## config.mk

```make
export PLATFORM = ihp-sg13g2
export DESIGN_NAME = fft_sample_framer
export DESIGN_NICKNAME = d
export VERILOG_FILES = /design/src/rtl/fft_pkg.sv /design/src/rtl/fft_collect_buffer.sv /design/src/rtl/fft_sample_framer.sv
export SDC_FILE = /design/constraint.sdc
export NUM_CORES = 1
export LEC_CHECK = 0
export BUFFER_PORTS_ARGS = -buffer_cell sg13g2_buf_2
export CAP_MARGIN = 10
export CORE_UTILIZATION = 50
export CTS_CLUSTER_SIZE = 7
export DETAILED_ROUTE_END_ITERATION = 6
export PLACE_DENSITY = 0.7
export SYNTH_ARGS = -nofsm -noshare
export SYNTH_HDL_FRONTEND = slang
export SYNTH_SLANG_ARGS = --single-unit
```

## constraint.sdc

```tcl
create_clock -name clk -period 1.4 [get_ports clk]
set_input_delay 0.21 -clock clk [delete_from_list [all_inputs] [get_ports clk]]
set_output_delay 0.21 -clock clk [all_outputs]
set_load 0.01 [all_outputs]
```

## src/rtl/fft_pkg.sv

```systemverilog
// rtl/fft_pkg.sv - shared constants, sample/frame types and FSM state encoding for the FFT framer
package fft_pkg;

    localparam int SAMPLE_W = 16;
    localparam int N_POINTS = 16;
    localparam int STAGES   = $clog2(N_POINTS);

    typedef logic [SAMPLE_W-1:0] sample_t;
    typedef sample_t [N_POINTS-1:0] frame_t;

    typedef enum logic [1:0] {
        IDLE = 2'd0,
        LOAD = 2'd1,
        RUN  = 2'd2
    } state_t;

endpackage

```

## src/rtl/fft_collect_buffer.sv

```systemverilog
// rtl/fft_collect_buffer.sv - serial sample collector with wrapping write pointer and frame_full strobe
//
// Ports:
//   clk, rst_n    clock, asynchronous active-low reset
//   sample_in     incoming sample, written at wr_ptr when sample_valid
//   sample_valid  write strobe; wr_ptr advances and wraps N_POINTS-1 -> 0
//   frame_next    collected frame with sample_in already placed in the last slot,
//                 so the top level can capture a completed frame on the completing edge
//   frame_full    combinational strobe: this edge writes the last slot of a frame
module fft_collect_buffer #(
    parameter int SAMPLE_W = 16,
    parameter int N_POINTS = 16
) (
    input  logic                         clk,
    input  logic                         rst_n,
    input  logic [SAMPLE_W-1:0]          sample_in,
    input  logic                         sample_valid,
    output logic [N_POINTS*SAMPLE_W-1:0] frame_next,
    output logic                         frame_full
);

    localparam int PTR_W = (N_POINTS > 1) ? $clog2(N_POINTS) : 1;

    logic [SAMPLE_W-1:0] collect [N_POINTS];
    logic [PTR_W-1:0]    wr_ptr;

    always_ff @(posedge clk or negedge rst_n) begin
        if (!rst_n) begin
            wr_ptr <= '0;
            for (int k = 0; k < N_POINTS; k++) begin
                collect[k] <= '0;
            end
        end else if (sample_valid) begin
            collect[wr_ptr] <= sample_in;
            wr_ptr          <= (wr_ptr == PTR_W'(N_POINTS - 1)) ? '0 : wr_ptr + 1'b1;
        end
    end

    assign frame_full = sample_valid && (wr_ptr == PTR_W'(N_POINTS - 1));

    // The last slot is bypassed from sample_in: it is only ever meaningful on the
    // completing edge, before the register file itself has been written.
    always_comb begin
        frame_next = '0;
        for (int k = 0; k < N_POINTS; k++) begin
            frame_next[k*SAMPLE_W +: SAMPLE_W] = (k == N_POINTS - 1) ? sample_in : collect[k];
        end
    end

endmodule

```

## src/rtl/fft_sample_framer.sv

```systemverilog
// rtl/fft_sample_framer.sv - frames a serial sample stream and sequences the FFT load/run interface
//
// Ports:
//   clk, rst_n     clock, asynchronous active-low reset
//   sample_in      audio sample, taken whenever sample_valid is high (no backpressure)
//   sample_valid   sample strobe
//   overrun_clr    synchronous clear of the sticky overrun flag
//   frame_out      held frame, t_k = frame_out[k*SAMPLE_W +: SAMPLE_W]
//   new_t          0 = FFT loads frame_out, 1 = FFT runs one butterfly stage
//   busy           high in LOAD and RUN
//   result_valid   one-cycle pulse in the first IDLE cycle after RUN
//   overrun        sticky: a completed frame arrived while busy and was dropped
module fft_sample_framer #(
    parameter int SAMPLE_W = fft_pkg::SAMPLE_W,
    parameter int N_POINTS = fft_pkg::N_POINTS,
    parameter int STAGES   = fft_pkg::STAGES
) (
    input  logic                         clk,
    input  logic                         rst_n,
    input  logic [SAMPLE_W-1:0]          sample_in,
    input  logic                         sample_valid,
    input  logic                         overrun_clr,
    output logic [N_POINTS*SAMPLE_W-1:0] frame_out,
    output logic                         new_t,
    output logic                         busy,
    output logic                         result_valid,
    output logic                         overrun
);

    import fft_pkg::*;

    localparam int CNT_W = (STAGES > 1) ? $clog2(STAGES) : 1;

    logic [N_POINTS*SAMPLE_W-1:0] frame_next;
    logic                         frame_full;
    state_t                       state;
    state_t                       state_nxt;
    logic [CNT_W-1:0]             stage_cnt;
    logic                         last_stage;

    fft_collect_buffer #(
        .SAMPLE_W (SAMPLE_W),
        .N_POINTS (N_POINTS)
    ) u_collect (
        .clk          (clk),
        .rst_n        (rst_n),
        .sample_in    (sample_in),
        .sample_valid (sample_valid),
        .frame_next   (frame_next),
        .frame_full   (frame_full)
    );

    assign last_stage = (state == RUN) && (stage_cnt == CNT_W'(STAGES - 1));

    always_ff @(posedge clk or negedge rst_n) begin
        if (!rst_n) begin
            state <= IDLE;
        end else begin
            state <= state_nxt;
        end
    end

    always_comb begin
        state_nxt = state;
        new_t     = 1'b0;
        busy      = 1'b0;
        case (state)
            IDLE: begin
                if (frame_full) begin
                    state_nxt = LOAD;
                end
            end
            LOAD: begin
                busy      = 1'b1;
                state_nxt = RUN;
            end
            RUN: begin
                busy  = 1'b1;
                new_t = 1'b1;
                if (last_stage) begin
                    state_nxt = IDLE;
                end
            end
            default: begin
                state_nxt = IDLE;
            end
        endcase
    end

    always_ff @(posedge clk or negedge rst_n) begin
        if (!rst_n) begin
            stage_cnt    <= '0;
            frame_out    <= '0;
            result_valid <= 1'b0;
            overrun      <= 1'b0;
        end else begin
            if (state == RUN && !last_stage) begin
                stage_cnt <= stage_cnt + 1'b1;
            end else begin
                stage_cnt <= '0;
            end

            // frame_out only moves on IDLE->LOAD, keeping it stable for the whole run.
            if (state == IDLE && frame_full) begin
                frame_out <= frame_next;
            end

            result_valid <= last_stage;

            // A dropped frame wins over a simultaneous clear so no overrun is lost.
            if (frame_full && state != IDLE) begin
                overrun <= 1'b1;
            end else if (overrun_clr) begin
                overrun <= 1'b0;
            end
        end
    end

endmodule

```

==> summary.md, run 1 <==
| Metric | Value |
|---|---|
| Status | `finished, violations left` |
| Failing checks | `max-fanout violations` |
| Slew margin rel. | `88.30%` |
| Die height | `304.7 um` |
| Initial core utilization | `51.03%` |
| Post-synthesis instance total | `1145` |
| CP Capture Type | `register` |
| Pwr dens | `1229 nW/um2` |
| Clock slew at reported path FFs | `0.03 ns` |
| Top-count cell post-synth | `dfrbpq_1` |
| Initial antenna violation count | `0` |
| DP Wirelength | `50300 um` |
| RSZ-0062 raised after global routing | `false` |
| Global-route wire length before repair | `98010 um` |
| CTS tree | `built` |
| CP Launch Type | `register` |
| Initial drt markers | `486` |
| Final nets | `1685` |
| Post-synthesis net count | `1165` |
| Cells after DPL | `1571` |
| Total Routing Usage GR | `9.256%` |
| # fillers | `3116` |
| CP Class | `reg2reg` |
| TritonCTS Buffers | `90` |
| Max-fanout violation count | `1` |
| Main synth FF type | `dfrbpq_1` |
| HP Class | `in2reg` |
| CTS max path bufs | `3` |
| Antenna Cells | `0` |
| Post-Layout Cell Count | `1671` |
| Largest family of logic cells by synthesized area | `multiplexers` |
| Pre-antenna DRT Iters | `4` |
| Leak | `2138 nW` |
| Post-route DRC violation count | `0` |
| Hold Vio Cnt, Final | `0` |
| Core Region | `71250 um2` |
| Worst EP arrival | `1.56 ns` |
| Vias per cell | `6.251` |
| Layout area overhead | `20.47%` |
| Post-synthesis mux area share | `24.75%` |
| Part of the cycle the worst path needs | `91.06%` |
| Die Wd | `304.7 um` |
| Top-area cell type share of the netlist area | `68.18%` |
| Max Cap Viol | `0` |
| Grt ovf | `0` |
| Die area | `92820 um2` |
| Yosys Warn Count | `1` |
| Seq cells post-synth | `506` |
| Clock Latency Late Sink | `0.41 ns` |
| Crit path time final | `1.275 ns` |
| Crit path required time | `1.69 ns` |
| CTS sink cnt | `506` |
| Post-Syn Area per Cell | `31.75 um2` |
| GPL Wtd Cong | `0.5461` |
| Worst hold margin | `0.05231 ns` |
| Site row count | `70` |
| Clk_skew | `0.008624 ns` |
| Final WL | `65900 um` |
| Seq/Total Area, Yosys | `68.18%` |
| Synth area leader | `dfrbpq_1` |
| Synth cell count leaders | `dfrbpq_1, mux2_1, buf_1` |
| Final Max Tran Viols | `0` |
| Post-DRT Antenna Nets | `0` |
| Post-Syn Area | `36360 um2` |
| Netlist cell types | `22` |
| Vias in the first global route | `12130` |
| CP max FO | `8` |
| Vias post-DR | `10450` |
| Simple-gate share of the synthesized area | `0.9781%` |
| Slew at the pin closest to its max-slew limit | `0.2935 ns` |
| Final Setup Violations | `0` |
| Synth top area cells | `dfrbpq_1, mux2_1, buf_16, buf_8, buf_1` |
| Tapcells | `0` |
| Area share of xor/xnor cells in the synthesized design | `0.1597%` |
| IO Port Bufs | `279` |
| Root Buffer | `buf_8` |
| Pin count of the biggest net entering global routing | `17` |
| Share of layout cells above drive strength 1 | `29.92%` |
| Compound-Gate Fraction of Synth Area | `0.02495%` |
| Max VDD drop | `12.67 mV` |
| Peak Freq | `784.4 MHz` |
| # H-tree levels | `4` |
| I/O pin count | `280` |
| WL/cell | `39.44 um` |
-- metrics by stage --
stage | power [W] | utilization, % | worst slack (ns) | setup TNS (ns) | area [um2]
floorplan | 0.03532 | - | 0.2205 | 0 | 36360
global placement | 0.03923 | 55.20 | -0.03209 | -1.209 | 39330
detailed placement | 0.03945 | 55.23 | -0.06690 | -3.105 | 39350
CTS | 0.05410 | 61.46 | 0.03986 | 0 | 43790
global route | 0.05574 | 61.48 | 0.01384 | 0 | 43800
finish | 0.05382 | 61.48 | 0.1251 | 0 | 43800
-- worst paths after layout --
| kind | cells after the start | slack, ns | endpoint | startpoint |
|---|---|---|---|---|
| worst min-delay path | 2 | 0.05 | u_collect.frame_next[65]$_DFFE_PN0P_ | sample_in[1] |
| worst min register to register | 1 | 0.28 | stage_cnt[0]$_DFF_PN0_ | stage_cnt[0]$_DFF_PN0_ |
| worst max-delay path | 6 | 0.13 | u_collect.frame_next[137]$_DFFE_PN0P_ | u_collect.wr_ptr[3]$_DFFE_PN0P_ |
| max in group asynchronous | 5 | 0.59 | frame_out[185]$_DFFE_PN0P_ | rst_n |
| min in group asynchronous | 2 | 0.27 | u_collect.frame_next[228]$_DFFE_PN0P_ | rst_n |
| worst max register to register | 6 | 0.13 | u_collect.frame_next[137]$_DFFE_PN0P_ | u_collect.wr_ptr[3]$_DFFE_PN0P_ |
-- cell usage in the layout (no fill, tap or decap), drive strengths merged --
cell         netlist  routed
inv                1       1
xor2               1       1
or2                1       1
nand3b             2       2
nor2              12      12
buf               97     622
nor3               7       7
xnor2              3       3
dlygate4sd3        0       1
nand2b             7       7
nand3              2       2
nand2              6       6
nor2b              1       1
dfrbpq           506     506
mux2             496     496
nor4               2       2
o21ai              1       1
-- sequential cells by signal, indices dropped and copies added (netlist names) --
| signal | count |
|---|---|
| u_collect.frame_next | 240 |
| stage_cnt | 2 |
| u_collect.wr_ptr | 4 |
| frame_out | 256 |
| result_valid | 1 |
| state | 2 |
| overrun | 1 |
-- worst max-delay path, cell delays in order (launching register included) --
cell and delay (ns):
dfrbpq_1 0.18, buf_1 0.14, nand3b_1 0.15, nor3_1 0.19, buf_8 0.15, buf_2 0.15
mux2_1 0.19
-- cell families after synthesis --
group,Yosys count
AO/OA/AOI/OAI,1
XOR/XNOR,4
buffers and inverters,98
flip-flops,506
multiplexers,496
AND/OR/NAND/NOR,40
-- report_power, final --
part,switching [W],internal (W)
Clock,0.00454,0.0101
Sequential,0.00258,0.0283
Combinational,0.00304,0.00521
Total,0.0102,0.0436
-- per-layer routing --
metal   track usage, %  wire [um]
Metal5               0          0
Metal4         0.07779        486
Metal2           20.49      32630
Metal3           16.74      32780
-- area by class of cell --
class	count	area (um2)	share of cell area [%]
Inverter	1	5.443	0.01243
Multi-Input combinational cell	541	9422	21.51
Clock buffer	98	4424	10.10
Timing Repair Buffer	525	5164	11.79
Sequential cell	506	24790	56.59
-- timing repair --
action,CTS,global route
setup buffers,0,1
gates resized for setup,0,1
hold endpoints to repair,1,0
hold buffers,1,0
endpoints found under the setup margin,0,48
Note: power is estimated with default switching activity, not from simulation.
==> run 2: changes to the inputs <==
--- a/config.mk
+++ b/config.mk
@@ -7,6 +7,7 @@
 export LEC_CHECK = 0
 export BUFFER_PORTS_ARGS = -buffer_cell sg13g2_buf_2
 export CAP_MARGIN = 10
+export CORE_ASPECT_RATIO = 0.75
 export CORE_UTILIZATION = 50
 export CTS_CLUSTER_SIZE = 7
 export DETAILED_ROUTE_END_ITERATION = 6
==> run 2 against run 1 <==
Against the previous run:
- the run still ends with max-fanout violations unresolved
- non-clock buffer count rose by 2
- first-iteration DRC count fell by 24%
- critical path depth did not move
- largest cell class unchanged
==> summary.md, run 2 (synthesized netlist as in run 1, its figures left out) <==
| Metric | Value |
|---|---|
| Leak | `2163 nW (+1.2%)` |
| WHS Path Cells | `3 (+1)` |
| Metal4 routed WL | `217 um (-55%)` |
| Die area | `93020 um2 (+0.21%)` |
| Die Wd | `346.4 um (+14%)` |
| Post-route DRC violation count | `0 (unchanged)` |
| Total Power | `0.05379 W (about the same)` |
| CP max FO | `7 (-1)` |
| Slew margin rel. | `88.14% (-0.16 points)` |
| Status | `finished, violations left` |
| Final Setup Violations | `0 (unchanged)` |
| Pre-antenna DRT Iters | `4 (unchanged)` |
| Core Region | `71720 um2 (+0.66%)` |
| GPL Wtd Cong | `0.5567 (+1.9%)` |
| Max-fanout violation count | `1 (unchanged)` |
| Reg with most FFs | `frame_out` |
| Final WL | `64620 um (-1.9%)` |
| Path depth of the worst reg2reg path | `6 (unchanged)` |
| Dpl cell area | `39680 um2 (+0.82%)` |
| Initial core utilization | `50.70% (-0.33 points)` |
| Initial antenna violation count | `0 (unchanged)` |
| Peak Freq | `779.8 MHz (-0.58%)` |
| Clock Latency Late Sink | `0.32 ns (-0.09 ns)` |
| Share of layout cells above drive strength 1 | `30.42% (+0.50 points)` |
| CP Class | `reg2reg` |
| Grt ovf | `0 (unchanged)` |
| Initial drt markers | `370 (-24%)` |
| # H-tree levels | `4 (unchanged)` |
| Layout area overhead | `21.37%` |
| Total Routing Usage GR | `9.003% (-0.25 points)` |
| Core Util, Final | `61.53% (about the same)` |
| Clock slew at reported path FFs | `0.02 ns (about the same)` |
| Worst EP arrival | `1.47 ns (-0.09 ns)` |
| Vias per cell | `6.277 (+0.41%)` |
| Metal2 wire length | `33320 um (+2.1%)` |
| Tapcells | `0 (unchanged)` |
| Antenna Cells | `0 (unchanged)` |
| # fillers | `3106 (-0.32%)` |
| Final Max Tran Viols | `0 (unchanged)` |
| Reg-to-reg slack, setup | `0.12 ns (about the same)` |
| TritonCTS Buffers | `90 (unchanged)` |
| Die height | `268.5 um (-12%)` |
| Part of the cycle the worst path needs | `91.60% (+0.53 points)` |
| Commonest non-fill, non-tap cell in the layout | `dfrbpq_1` |
| HP Class | `in2reg` |
| Worst r2r src | `u_collect.wr_ptr[1]$_DFFE_PN0P_` |
| Pin count of the biggest net entering global routing | `17 (unchanged)` |
| CTS max path bufs | `3 (unchanged)` |
| Fin area | `44130 um2 (+0.75%)` |
| Crit-path max cell delay | `0.19 ns (about the same)` |
| Crit path time final | `1.282 ns (+0.007440 ns)` |
| Site row count | `61 (-13%)` |
| Failing checks | `max-fanout violations` |
| CTS sink cnt | `506 (unchanged)` |
| Setup_tns | `0 ns (unchanged)` |
| Most used cell, CP | `buf_2` |
| Crit-path cells | `buf_1 -> nand3b_1 -> nor3_1 -> buf_2 -> buf_2 -> mux2_1` |
| RSZ-0062 raised after global routing | `false` |
| IO Port Bufs | `279 (unchanged)` |
| DP Wirelength | `48100 um (-4.4%)` |
| Final nets | `1687 (+0.12%)` |
| Worst R2R End | `u_collect.frame_next[34]$_DFFE_PN0P_` |
| Vias post-DR | `10500 (+0.53%)` |
| Max FFs per register | `256 (unchanged)` |
| Pwr dens | `1219 nW/um2 (-0.78%)` |
| Slew at the pin closest to its max-slew limit | `0.2974 ns (+0.003920 ns)` |
| Post-DRT Antenna Nets | `0 (unchanged)` |
| Global-route wire length before repair | `97000 um (-1.0%)` |
| Most frequent cells in the layout | `dfrbpq_1, mux2_1, buf_2` |
| CP Capture Type | `register` |
| CTS tree | `built` |
| Metal3 Wirelength | `31080 um (-5.2%)` |
| CP max stage cell | `mux2_1` |
| Hold Path Sink | `overrun$_DFFE_PN0P_` |
| CP Launch Type | `register` |
| Root Buffer | `buf_16` |
| Vias in the first global route | `12130 (-0.033%)` |
| Max VDD drop | `13.60 mV (+7.3%)` |
| Max Cap Viol | `0 (unchanged)` |
| Hold Vio Cnt, Final | `0 (unchanged)` |
| I/O pin count | `280 (unchanged)` |
| Clk_skew | `0.006746 ns (-0.001879 ns)` |
| Worst Hold Launch | `overrun_clr` |
| Uppermost layer routed | `Metal4` |
| Crit path required time | `1.59 ns (-0.10 ns)` |
| WL/cell | `38.62 um (-2.1%)` |
[run 2: changes by cell type in the layout (fill, tap and decap cells not counted)]
| cell | before | now |
|---|---|---|
| buf_16 | 97 | 99 |
| buf_8 | 38 | 54 |
| buf_2 | 348 | 339 |
| buf_1 | 124 | 118 |
| dlygate4sd3_1 | 1 | 0 |
[run 2: critical path, delay by kind of cell (launching register included)]
| family | cells | cell delay, ns |
|---|---|---|
| buffers and inverters | 3 | 0.46 |
| and+or+nand+nor | 2 | 0.33 |
| muxes | 1 | 0.19 |
| DFF | 1 | 0.18 |
[run 2: worst max path at each step]
| stage | startpoint | endpoint | slack [ns] | cells after the start |
|---|---|---|---|---|
| final | u_collect.wr_ptr[1]$_DFFE_PN0P_ | u_collect.frame_next[34]$_DFFE_PN0P_ | 0.12 | 6 |
| after global routing | u_collect.wr_ptr[1]$_DFFE_PN0P_ | u_collect.frame_next[34]$_DFFE_PN0P_ | 0.007 | 6 |
| after CTS | u_collect.wr_ptr[3]$_DFFE_PN0P_ | u_collect.frame_next[100]$_DFFE_PN0P_ | 0.12 | 6 |
| after detailed placement | sample_valid | u_collect.frame_next[96]$_DFFE_PN0P_ | 0.01 | 7 |
| after global placement | sample_valid | frame_out[172]$_DFFE_PN0P_ | 0.05 | 7 |
| after floorplan | u_collect.wr_ptr[3]$_DFFE_PN0P_ | frame_out[242]$_DFFE_PN0P_ | 0.22 | 8 |
[run 2: metal layers]
layer,vias to the layer above,global-route usage (%)
Metal5,-,0
Metal3,34,15.80
Metal4,0,0.004559
Metal2,4984,20.62
Metal1,5483,-
[run 2: power breakdown]
part | total (W) | internal, W | switching, W
clock network | 0.0146 | 0.0101 | 0.00448
registers | 0.0308 | 0.0283 | 0.00247
logic | 0.00836 | 0.00529 | 0.00308
total | 0.0538 | 0.0438 | 0.0100
[run 2: layout make-up]
class | count | area (um2) | area share (%)
Multi-Input combinational cell | 541 | 9422 | 21.35
Timing Repair Buffer | 527 | 5469 | 12.39
Sequential cell | 506 | 24790 | 56.17
Clock buffer | 98 | 4445 | 10.07
Inverter | 1 | 5.443 | 0.01233
[run 2: metrics by stage]
stage / cells / worst slack [ns] / hold slack [ns]
after floorplan: 1145 / 0.2205 / 0.2574
after global placement: 1571 / 0.05186 / 0.2675
after detailed placement: 1574 / 0.01360 / 0.2759
after CTS: 1672 / 0.1219 / 0.06402
after global routing: 1673 / 0.007456 / 0.08198
final: 1673 / 0.1177 / 0.1120
[run 2: timing repair]
item | CTS | global route
setup buffers | 0 | 1
endpoints found under the setup margin | 0 | 8
gates resized for setup | 0 | 1
hold buffers | 0 | 0
==> run 3: changes to the inputs <==
--- a/config.mk
+++ b/config.mk
@@ -8,6 +8,7 @@
 export BUFFER_PORTS_ARGS = -buffer_cell sg13g2_buf_2
 export CAP_MARGIN = 10
 export CORE_ASPECT_RATIO = 0.75
+export CORE_MARGIN = 30
 export CORE_UTILIZATION = 50
 export CTS_CLUSTER_SIZE = 7
 export DETAILED_ROUTE_END_ITERATION = 6
==> run 3 against run 2 <==
Against the previous run:
- the flow still finishes with violations (max-fanout violations)
- clock power is essentially flat
- global-route usage shrank 0.90 points
- count of clock-buffer cells in the layout is the same
- fmax shrank 0.12%
==> summary.md, run 3 (synthesized netlist as in run 1, its figures left out) <==
| Metric | Value |
|---|---|
| Fin area | `44080 um2 (-0.11%)` |
| Worst r2r src | `u_collect.wr_ptr[2]$_DFFE_PN0P_` |
| Worst EP arrival | `1.48 ns (about the same)` |
| Dpl cell area | `39610 um2 (-0.16%)` |
| Share of power burned in registers | `57.0% (-0.3 points)` |
| Crit-path max cell delay | `0.27 ns (+0.08 ns)` |
| Vias per cell | `6.385 (+1.7%)` |
| Clk_skew | `0.006610 ns (-0.0001356 ns)` |
| Part of the cycle the worst path needs | `91.70% (+0.11 points)` |
| Die Wd | `371.4 um (+7.2%)` |
| Comb pwr share | `15.9% (+0.4 points)` |
| CP Capture Type | `register` |
| # H-tree levels | `4 (unchanged)` |
| Final Setup Violations | `0 (unchanged)` |
| Final WL | `69290 um (+7.2%)` |
| RSZ-0062 raised after global routing | `true` |
| Leak | `2164 nW (about the same)` |
| Metal4 routed WL | `690 um (+220%)` |
| Status | `finished, violations left` |
| GPL Wtd Cong | `0.4983 (-10%)` |
| Initial antenna violation count | `0 (unchanged)` |
| Post-DRT Antenna Nets | `0 (unchanged)` |
| Clk network pwr share | `27.1% (about the same)` |
| CTS max path bufs | `3 (unchanged)` |
| Slew margin rel. | `89.09% (+0.95 points)` |
| Metal3 Wirelength | `27840 um (-10%)` |
| Root Buffer | `buf_16` |
| DP Wirelength | `52920 um (+10%)` |
| Failing checks | `max-fanout violations` |
| WL/cell | `41.72 um (+8.0%)` |
| I/O pin count | `280 (unchanged)` |
| Final nets | `1675 (-0.71%)` |
| Worst path top cell family by delay | `simple AND/OR/NAND/NOR gates` |
| Slew at the pin closest to its max-slew limit | `0.2736 ns (-0.02379 ns)` |
| Crit path required time | `1.59 ns (about the same)` |
| Max VDD drop | `9.704 mV (-29%)` |
| Metal2 wire length | `40760 um (+22%)` |
| HP Class | `in2reg` |
| Grt ovf | `0 (unchanged)` |
| CP max FO | `8 (+1)` |
| Commonest non-fill, non-tap cell in the layout | `dfrbpq_1` |
| CTS tree | `built` |
| Final Max Tran Viols | `0 (unchanged)` |
| Pwr dens | `1226 nW/um2 (+0.54%)` |
| Max-fanout violation count | `1 (unchanged)` |
| Initial drt markers | `437 (+18%)` |
| Site row count | `61 (unchanged)` |
| Total Routing Usage GR | `8.107% (-0.90 points)` |
| Post-route DRC violation count | `0 (unchanged)` |
| Reg with most FFs | `frame_out` |
| Vias in the first global route | `12120 (-0.049%)` |
| Crit-path cells | `nand2b_1 -> nor3_1 -> buf_4 -> buf_1 -> mux2_1` |
| Tapcells | `0 (unchanged)` |
| Clock slew at reported path FFs | `0.02 ns (about the same)` |
| Path depth of the worst reg2reg path | `5 (-1)` |
| Clock Latency Late Sink | `0.32 ns (about the same)` |
| Die area | `109000 um2 (+17%)` |
| Int Power | `0.04375 W (about the same)` |
| Hold Vio Cnt, Final | `0 (unchanged)` |
| Post-layout worst setup margin | `0.1161 ns (-0.001524 ns)` |
| TritonCTS Buffers | `90 (unchanged)` |
| # hold bufs at CTS | `0 (unchanged)` |
| Global-route wire length before repair | `100300 um (+3.4%)` |
| CP Class | `reg2reg` |
| Pre-antenna DRT Iters | `6 (+2)` |
| Switching part of the total | `19.01% (+0.38 points)` |
| Max Cap Viol | `0 (unchanged)` |
| IO Port Bufs | `279 (unchanged)` |
| Hold Path Sink | `frame_out[243]$_DFFE_PN0P_` |
| Setup Fix Bufs, Post-CTS | `0 (unchanged)` |
| Layout area overhead | `21.24%` |
| Crit path time final | `1.284 ns (+0.001524 ns)` |
| WHS Path Cells | `2 (-1)` |
| CP max stage cell | `dfrbpq_1` |
| Worst path buffer plus inverter count | `2 (-1)` |
| Antenna Cells | `0 (unchanged)` |
| Max FFs per register | `256 (unchanged)` |
| Vias post-DR | `10610 (+1.0%)` |
| Share of layout cells above drive strength 1 | `30.04% (-0.38 points)` |
| Worst Hold Launch | `sample_in[3]` |
| Reg-to-reg slack, setup | `0.12 ns (about the same)` |
| Core Region | `71720 um2 (unchanged)` |
| Pin count of the biggest net entering global routing | `17 (unchanged)` |
| CP Launch Type | `register` |
| Pre-CTS setup slack | `0.01736 ns (+0.003761 ns)` |
| Peak Freq | `778.9 MHz (-0.12%)` |
| Post-cts sizing count | `0 (unchanged)` |
| Most frequent cells in the layout | `dfrbpq_1, mux2_1, buf_2` |
| CTS sink cnt | `506 (unchanged)` |
| Worst R2R End | `u_collect.frame_next[65]$_DFFE_PN0P_` |
| Switching component of the power | `0.01027 W (+2.5%)` |
| Die height | `293.5 um (+9.3%)` |
| Initial core utilization | `50.70% (unchanged)` |
==> run 3: cell count changes in the layout (fill, tap and decap cells not counted), moves of 2 or more <==
cell | previous run | this run
buf_2 | 339 | 324
buf_4 | 15 | 18
buf_8 | 54 | 51
buf_16 | 99 | 101
nor3_1 | 7 | 5
nor3_2 | 0 | 2
==> run 3: area by class of cell <==
cell class,instances,area (um2)
Sequential cell,506,24790
Clock buffer,98,4445
Fill cell,3115,27640
Timing Repair Buffer,515,5403
Inverter,1,5.443
Multi-Input combinational cell,541,9440
==> run 3: power by group through the flow <==
stage	Clock [W]	Combinational, W	Sequential, W
4_1_cts	0.0147	0.00882	0.0309
6_report	0.0146	0.00860	0.0308
3_5_place_dp	0	0.00878	0.0309
5_1_grt	0.0152	0.00935	0.0313
3_3_place_gp	0	0.00862	0.0309
2_1_floorplan	0	0.00482	0.0305
==> run 3: how the worst max path moves through the flow <==
stage / from / endpoint / cells past startpoint
global placement: sample_valid / frame_out[180]$_DFFE_PN0P_ / 7
floorplan: u_collect.wr_ptr[3]$_DFFE_PN0P_ / frame_out[242]$_DFFE_PN0P_ / 8
CTS: u_collect.wr_ptr[2]$_DFFE_PN0P_ / u_collect.frame_next[89]$_DFFE_PN0P_ / 6
global route: u_collect.wr_ptr[3]$_DFFE_PN0P_ / u_collect.frame_next[107]$_DFFE_PN0P_ / 6
finish: u_collect.wr_ptr[2]$_DFFE_PN0P_ / u_collect.frame_next[65]$_DFFE_PN0P_ / 5
detailed placement: sample_valid / frame_out[179]$_DFFE_PN0P_ / 7
==> run 3: routing by layer <==
| layer | global-route usage, % | share of wire [%] |
|---|---|---|
| Metal5 | 0 | 0 |
| Metal3 | 12.11 | 40 |
| Metal4 | 0 | 1.0 |
| Metal2 | 21.27 | 59 |
==> run 3: stage by stage <==
stage | hold slack, ns | setup TNS, ns | power, W | util [%] | cells
after CTS | 0.04978 | 0 | 0.05443 | 61.43 | 1661
after global routing | 0.05365 | -0.0007344 | 0.05587 | 61.47 | 1661
after floorplan | 0.2574 | 0 | 0.03532 | - | 1145
after global placement | 0.2672 | 0 | 0.03948 | 55.20 | 1560
final | 0.1044 | 0 | 0.05403 | 61.47 | 1661
after detailed placement | 0.2753 | 0 | 0.03972 | 55.23 | 1563
